[src/rtl/mem_stage.sv]
`default_nettype none
// +-----------------------------------------------------------------------------+
// | mem_stage : load/store pipeline stage (valid/ready request, valid response) |
// | Optional misaligned-access trap: define MEM_MISALIGN_TRAP_EN.  Rev 1.0      |
// +-----------------------------------------------------------------------------+

package riscv;
  localparam logic [31:0] I_NOP = 32'h0000_0013;
endpackage

package core;
  typedef enum logic [3:0] {
    MEM_NOP = 4'd0, MEM_LB, MEM_LH, MEM_LW, MEM_LBU, MEM_LHU, MEM_SB, MEM_SH, MEM_SW
  } mem_op_t;

  typedef enum logic [3:0] {
    ALU_NOP = 4'd0, ALU_ADD, ALU_SUB, ALU_AND, ALU_OR, ALU_XOR, ALU_SLL, ALU_SRL, ALU_SRA, ALU_SLT
  } alu_op_t;

  typedef enum logic [2:0] {
    NOP = 3'd0, FMT_R, FMT_I, FMT_S, FMT_B, FMT_U, FMT_J
  } format_t;

  typedef struct packed {
    logic [31:0] pc;
    logic [31:0] instr;
    format_t     format;
    alu_op_t     alu_op;
    mem_op_t     mem_op;
    logic [4:0]  rd;
    logic [31:0] rd_res;
  } pipeline_bus_t;

  typedef struct packed {
    mem_op_t     mem_op;
    logic [31:0] addr;
    logic [31:0] wdata;
  } mem_cntrl_bus_t;
endpackage

module mem_stage #(
  parameter int RSP_TIMEOUT = 256,
  parameter int TMO_W       = $clog2(RSP_TIMEOUT + 1)
) (
  input  logic                 clk,
  input  logic                 rst,
  input  core::pipeline_bus_t  bus_i,
  input  core::mem_cntrl_bus_t ex2mem_i,
  output core::pipeline_bus_t  mem_bus_o,
  output logic                 stall_o,
  output logic                 bus_err_o,
  output logic                 dmem_req_valid_o,
  input  logic                 dmem_req_ready_i,
  output logic [31:0]          dmem_addr_o,
  output logic                 dmem_we_o,
  output logic [3:0]           dmem_be_o,
  output logic [31:0]          dmem_wdata_o,
  input  logic                 dmem_rsp_valid_i,
  input  logic [31:0]          dmem_rdata_i,
  output logic                 misalign_o
);

  localparam int CNT_W = (TMO_W < 1) ? 1 : TMO_W;

  localparam core::pipeline_bus_t c_bus_rst = '{
    pc: 32'd0, instr: riscv::I_NOP, format: core::NOP, alu_op: core::ALU_NOP,
    mem_op: core::MEM_NOP, rd: 5'd0, rd_res: 32'd0
  };

  typedef enum logic [1:0] {
    S_IDLE     = 2'd0,
    S_REQ      = 2'd1,
    S_WAIT_RSP = 2'd2
  } state_t;

  state_t              r_state, w_state_nxt;
  logic [CNT_W-1:0]    r_cnt, w_cnt_nxt;
  core::pipeline_bus_t r_bus, w_bus_nxt;
  logic                r_err, w_err_nxt;
  logic [31:0]         r_addr, r_wdata;
  logic [3:0]          r_be;
  logic                r_we;
  core::mem_op_t       r_op;

  logic                w_stall, w_issue, w_is_store, w_tmo_hit, w_misalign;
  logic [3:0]          w_be;
  logic [31:0]         w_wdata, w_shift, w_load;

  assign w_is_store = (ex2mem_i.mem_op == core::MEM_SB) ||
                      (ex2mem_i.mem_op == core::MEM_SH) ||
                      (ex2mem_i.mem_op == core::MEM_SW);

  // Loads present a full-word read; their lane selection happens on the response.
  always_comb begin
    w_be    = 4'b1111;
    w_wdata = 32'd0;
    case (ex2mem_i.mem_op)
      core::MEM_SB: begin
        w_be    = 4'b0001 << ex2mem_i.addr[1:0];
        w_wdata = {4{ex2mem_i.wdata[7:0]}};
      end
      core::MEM_SH: begin
        w_be    = ex2mem_i.addr[1] ? 4'b1100 : 4'b0011;
        w_wdata = {2{ex2mem_i.wdata[15:0]}};
      end
      core::MEM_SW: w_wdata = ex2mem_i.wdata;
      default: ;
    endcase
  end

  assign w_shift = dmem_rdata_i >> {r_addr[1:0], 3'b000};

  always_comb begin
    w_load = dmem_rdata_i;
    case (r_op)
      core::MEM_LB:  w_load = {{24{w_shift[7]}}, w_shift[7:0]};
      core::MEM_LH:  w_load = {{16{w_shift[15]}}, w_shift[15:0]};
      core::MEM_LBU: w_load = {24'd0, w_shift[7:0]};
      core::MEM_LHU: w_load = {16'd0, w_shift[15:0]};
      default: ;
    endcase
  end

  generate
    if (RSP_TIMEOUT > 0) begin : g_tmo
      assign w_tmo_hit = (r_cnt == CNT_W'(RSP_TIMEOUT));
    end else begin : g_no_tmo
      assign w_tmo_hit = 1'b0;
    end
  endgenerate

`ifdef MEM_MISALIGN_TRAP_EN
  logic r_mis;
  assign w_misalign =
      (((ex2mem_i.mem_op == core::MEM_LH) || (ex2mem_i.mem_op == core::MEM_LHU) ||
        (ex2mem_i.mem_op == core::MEM_SH)) && ex2mem_i.addr[0]) ||
      (((ex2mem_i.mem_op == core::MEM_LW) || (ex2mem_i.mem_op == core::MEM_SW)) &&
        (ex2mem_i.addr[1:0] != 2'b00));
`else
  assign w_misalign = 1'b0;
`endif

  always_comb begin
    w_state_nxt = r_state;
    w_cnt_nxt   = r_cnt;
    w_bus_nxt   = r_bus;
    w_err_nxt   = 1'b0;
    w_stall     = 1'b0;
    case (r_state)
      S_IDLE: begin
        if (ex2mem_i.mem_op == core::MEM_NOP) begin
          w_bus_nxt = bus_i;
        end else if (w_misalign) begin
          w_bus_nxt        = bus_i;
          w_bus_nxt.rd_res = ex2mem_i.addr;
        end else begin
          w_stall     = 1'b1;
          w_state_nxt = S_REQ;
        end
      end
      S_REQ: begin
        w_stall = 1'b1;
        if (dmem_req_ready_i) begin
          if (r_we) begin
            w_stall     = 1'b0;
            w_bus_nxt   = bus_i;
            w_state_nxt = S_IDLE;
          end else begin
            w_cnt_nxt   = '0;
            w_state_nxt = S_WAIT_RSP;
          end
        end
      end
      S_WAIT_RSP: begin
        if (dmem_rsp_valid_i) begin
          w_bus_nxt        = bus_i;
          w_bus_nxt.rd_res = w_load;
          w_state_nxt      = S_IDLE;
        end else if (w_tmo_hit) begin
          w_bus_nxt        = bus_i;
          w_bus_nxt.rd_res = 32'd0;
          w_err_nxt        = 1'b1;
          w_state_nxt      = S_IDLE;
        end else begin
          w_stall   = 1'b1;
          w_cnt_nxt = r_cnt + CNT_W'(1);
        end
      end
      default: w_state_nxt = S_IDLE;
    endcase
  end

  assign w_issue = (r_state == S_IDLE) && (w_state_nxt == S_REQ);

  always_ff @(posedge clk) begin
    if (rst) begin
      r_state <= S_IDLE;
      r_cnt   <= '0;
      r_bus   <= c_bus_rst;
      r_err   <= 1'b0;
      r_addr  <= 32'd0;
      r_be    <= 4'd0;
      r_wdata <= 32'd0;
      r_we    <= 1'b0;
      r_op    <= core::MEM_NOP;
    end else begin
      r_state <= w_state_nxt;
      r_cnt   <= w_cnt_nxt;
      r_bus   <= w_bus_nxt;
      r_err   <= w_err_nxt;
      if (w_issue) begin
        r_addr  <= ex2mem_i.addr;
        r_be    <= w_be;
        r_wdata <= w_wdata;
        r_we    <= w_is_store;
        r_op    <= ex2mem_i.mem_op;
      end
    end
  end

`ifdef MEM_MISALIGN_TRAP_EN
  always_ff @(posedge clk) begin
    if (rst) r_mis <= 1'b0;
    else     r_mis <= (r_state == S_IDLE) && (ex2mem_i.mem_op != core::MEM_NOP) && w_misalign;
  end
  assign misalign_o = r_mis;
`else
  assign misalign_o = 1'b0;
`endif

  // Reset must release upstream immediately, even mid-access.
  assign stall_o          = w_stall & ~rst;
  assign dmem_req_valid_o = (r_state == S_REQ) & ~rst;
  assign dmem_addr_o      = {r_addr[31:2], 2'b00};
  assign dmem_we_o        = r_we;
  assign dmem_be_o        = r_be;
  assign dmem_wdata_o     = r_wdata;
  assign mem_bus_o        = r_bus;
  assign bus_err_o        = r_err;

endmodule

`default_nettype wire

[config.mk]
export PLATFORM = asap7
export DESIGN_NAME = mem_stage
export DESIGN_NICKNAME = d
export VERILOG_FILES = /design/src/rtl/mem_stage.sv
export SDC_FILE = /design/constraint.sdc
export NUM_CORES = 1
export LEC_CHECK = 0
export BUFFER_PORTS_ARGS = -buffer_cell BUFx2_ASAP7_75t_R
export CORE_ASPECT_RATIO = 1.2
export CORE_MARGIN = 1.2
export CORE_UTILIZATION = 30
export CORNER = BC
export DETAILED_ROUTE_END_ITERATION = 6
export GPL_ROUTABILITY_DRIVEN = 0
export PLACE_DENSITY = 0.65
export RECOVER_POWER = 25
export SLEW_MARGIN = 25
export SYNTH_ARGS = -nofsm -noshare
export SYNTH_HDL_FRONTEND = slang
export SYNTH_SLANG_ARGS = --single-unit
[constraint.sdc]
# times in ps, capacitances in fF
create_clock -name clk -period 260 [get_ports clk]
set_clock_uncertainty 20 [all_clocks]
set_input_delay 13 -clock clk [delete_from_list [all_inputs] [get_ports clk]]
set_output_delay 13 -clock clk [all_outputs]
set_load 3 [all_outputs]
Word level (Yosys, flattened, before mapping)
Cells that the tools add are included.

word-level totals
  output and inout port bits = 185
  register bits = 197
  logic and storage cells = 78

operators by class
  shift-type cells = 2
  bitwise operators = 4
  equal/unequal tests = 18
  mux-type cells = 28
  add/sub/neg operators = 1
  reduce and logical (&&, ||, !) cells = 10

operators by type and width
  cell                 count
  $mux 112             5
  $pmux 112 s3         1
  $pmux 32 s4          1
  $pmux 32 s3          1
  $mux 9               4
  $shr 32x5->16        1
  $pmux 9 s2           1
  $eq 4x3->1 const B   4
  $ne 2x2->1 const B   6
  $mux 2               5
  $reduce_and 5->1     2
  $add 9x1->9 const B  1
  $eq 9x9->1 const B   1
  $pmux 4 s2           1
  $mux 1               6
  $pmux 2 s3           1
  $eq 2x1->1 const B   2
  $eq 4x1->1 const B   1
  $eq 4x2->1 const B   1
  $eq 4x4->1 const B   1
  $logic_not 4->1      1
  $mux 4               1
  $shl 1x2->4 const A  1
  $ne 3x3->1 const B   1
  10 further kinds     13

Depth between registers and ports, before layout
  depth in word-level cells = 6
  gate-level depth with buffers = 8
  mapped depth without buffers = 5

Worst setup path before layout
No wires, ideal clock.

  path type = register to register
  start = register r_state[1]
  end = register r_bus (netlist bit mem_bus_o[20])
  path buffers = 1
  data required time = 224.8 ps
  setup slack = 17.7 ps
  data arrival time = 207.2 ps
  stages on the path, launching flop included = 7
  period minus slack after synthesis = 242.3 ps
  cells stage by stage = DFFHQNx1 > INVx1 > AND3x1 > AND5x2 > AO211x2 > BUFx4f > OA211x2

on the way
  longest elaborated chain between the ends = 3
  elaborated cells between the ends (all ways) = 10
  those cells by class = eq/ne (6); mux (1); reduce/logical (3)

RTL lines
  item                                                       RTL line  RTL
  start: declaration                                         76        state_t r_state, w_state_nxt;
  start signal: assignment                                   207       r_state <= w_state_nxt;
  $eq 2x2->1, or another cell as far along                   149       case (r_state)
  $ne 3x3->1 (no source line), or another cell as far along  n/a
  $reduce_and 5->1 (no source line)                          n/a
  end signal: assignment                                     199       r_bus <= c_bus_rst;
  end signal: assignment                                     209       r_bus <= w_bus_nxt;
  end: declaration                                           78        core::pipeline_bus_t r_bus, w_bus_nxt;

Parallel ways exist; a longest one is shown, timed or not.
A chain may end at the register's enable or synchronous reset.

Final worst setup path
  start = register r_state[1]
  end = register r_bus (netlist bit mem_bus_o[92])

Same word-level chain as after synthesis.

==> out/results.ini <==
[run_status]
outcome = complete, but fails checks
violations = hold timing

[clock_tree]
root_buffer = BUFx8
cts.sinks = 197
cts_tree = built
htreeDepth = 4
path_clk_slew_ps = 13
clockBufferDepth = 2
clock_latency_ps = 61
cts_buffers = 17

[timing]
tightest_slew_ps = 187
setup_ws_ps = 4.17
period_minus_slack_ps = 256
max-slew-margin-rel_pct = 41.5
setup_tns_ps = 0
final_hold_viol_count = 45
fmax_ghz = 3.91
rsz0062_at_grt = true
holdWs_ps = -21.0
drv_slew = 0
setup_viol = 0
fin_crit_sh_pct = 98.4

[drt]
drt_wl_total_um = 5210
num_vias = 15200
drtIter0Drc = 290
route.m3.wl_um = 2580
wl_m2_um = 1680
drc = 0
drt-pass1-iter-count = 5
wl_m4_um = 672
ant_nets = 0
avgViaCountPerCell = 6.51
avgRoutedWirePerCell_um = 2.24

[setup_path]
startpoint_type = flip-flop
cpMostUsedCell = BUFx6f
reg2reg_to = mem_bus_o[92]
crit_buf_inv = 4
crit_chain = BUFx3 -> INVx1 -> AND3x1 -> AO221x2 -> BUFx6f -> BUFx6f -> NAND2x1 -> OA211x2
rr_startpoint = r_state[1]
regToRegSetupSlack_ps = 4
crit_type = reg -> reg
crit_slowest_cell = DFFHQNx1
slowest_delay_ps = 37
path_delay_family = buffers and inverters
crit_required_ps = 295
rr_worst_depth = 8
worstPathMaxFanout = 29
end_kind = flip-flop
worstPathArrival_ps = 291

[synth]
synth_comb_area_leader = compound AO/OA/AOI/OAI gates
synthFlopType = DFFHQNx1
netlist_area_um2 = 136
avgSynthCellArea_um2 = 0.125
ys_warn_count = 1
synth-async-reset-ratio_pct = 0
synth_compound_area_share_pct = 28.2
synthXorXnorAreaFrac_pct = 0.236
synthSimpleGateAreaFrac_pct = 16.5
netlist-cell-type-count = 33
yosysSeqAreaShare_pct = 42.2
synth-adder-area-share_pct = 0
synth-seq-cells = 197
netlist_instances = 1085

[layout]
layout.nets = 2365
drive_gt1_share_pct = 69.1
most-common-layout-cells = BUFx2 (1110), INVx1 (200), DFFHQNx1 (195)
nFillCells = 1845
antennaDiodeCount = 0
synthToLayoutAreaGrowth_pct = 66.8
layout_commonest_cell = BUFx2

[floorplan]
dieHeight_um = 25.7
die_area_um2 = 562
fp.dieW_um = 21.8
core-area_um2 = 445
ioPinCount = 401
start_util_pct = 30.6
rows = 85

[power_and_ir_drop]
ir_worst_vdd_uv = 6810
p_leak_nw = 141
powerDensity_nw_per_um2 = 18200
power_mw = 4.14

[global_route]
grt_pass1_vias = 12300
grt_pass1_wl_um = 6520
grt_max_degree = 90
grt_use_total_pct = 9.03
overflow = 0

[place]
hpwl_um = 3030
dp_slack_ps = 9.40
io_buffers = 397

[min_path]
hold_class = in -> reg
hold_start = bus_i[98]
holdPathEnd = mem_bus_o[98]
holdPathStages = 4

[job]
maxCapViolCount = 0

==> stage by stage <==
step	cells	util (%)	area, um2	hold slack, ps
3_5_place_dp	1573	37.0	165	15.5
4_1_cts	1935	44.4	198	-36.0
2_1_floorplan	1087	-	136	4.08
3_3_place_gp	1573	37.0	165	15.5
5_1_grt	2331	51.0	227	-22.6
6_report	2331	51.0	227	-21.0
==> report_power, final <==
part,internal [mW],switching [mW]
sequential,1.36,0.0905
clock,0.856,0.499
combinational,0.709,0.628
==> per-layer routing <==
metal / part of all wire, % / GRT usage, % / vias to the layer above
M1: - / - / 5751
M7: 0 / 0 / -
M6: 0 / 0 / 0
M2: 32 / 18.4 / 7828
M4: 13 / 4.65 / 245
M5: 5.4 / 3.37 / 0
M3: 50 / 17.8 / 1359
==> final cells by class <==
cell class                 instances  area [um2]  share of cell area, %
tap                              170        4.96                   2.18
multi-input combinational        573        61.4                   27.1
sequential                       197        57.5                   25.3
inverter                         203        8.92                   3.93
timing repair buffer            1154        85.6                   37.7
tie                                3       0.131                 0.0578
clock buffer                      26        7.63                   3.36
clock inverter                     5       0.714                  0.315
==> repair_timing <==
| item | 4_1_cts | 5_1_grt |
|---|---|---|
| setup buffers | 6 | 6 |
| gates cloned | 1 | 1 |
| gates resized for setup | 6 | 5 |
| hold buffers | 324 | 389 |
| hold endpoints to repair | 197 | 185 |
| pin swaps | 2 | 3 |
| endpoints found under the setup margin | 1 | 31 |
==> synthesized netlist by cell type, types with 2 or more instances <==
cell type  count  share of area (%)
OA21x2        28                2.1
AOI211x1       4               0.51
DFFHQNx1     197                 42
AO22x1        16                1.5
BUFx2         95                5.1
AO211x2        9                1.5
NAND2x1      125                8.0
INVx2          2              0.086
OA211x2      171                 15
AO21x1        27                1.7
NOR2x1        10               0.64
BUFx3         16                1.0
OR3x1         20                1.3
AND4x1         2               0.15
OAI21x1        6               0.51
AO222x2        8                1.0
AOI21x1        4               0.34
AO221x1       17                1.8
INVx1        201                6.5
AND3x1        10               0.64
OR2x2         36                2.3
AND2x2        45                2.9
AO32x1        26                2.2
==> worst min-delay path: cells and delay by family <==
kind	cells	cell delay, ps
buffers and inverters	3	37
AO/OA/AOI/OAI	1	22
==> cells by family after synthesis <==
kind of cell,after synthesis
compound gates,317
xor+xnor,2
buf+inv,315
flops,197
other cells,1
simple gates,253
==> registers in the layout (all words and copies together), names as in the netlist <==
register / cells
bus_err_o: 1
dmem_be_o: 4
dmem_wdata_o: 32
dmem_we_o: 1
mem_bus_o: 112
r_addr: 32
r_cnt: 9
r_op: 4
r_state: 2
==> how the worst max path moves through the flow <==
stage	from	end	cells after the start
floorplan	r_state[1]	mem_bus_o[20]	6
global placement	r_state[1]	mem_bus_o[27]	7
detailed placement	r_state[1]	mem_bus_o[18]	6
CTS	r_cnt[2]	stall_o	6
global route	r_state[1]	mem_bus_o[92]	8
finish	r_state[1]	mem_bus_o[92]	8
Note: power is estimated with default switching activity, not from simulation.
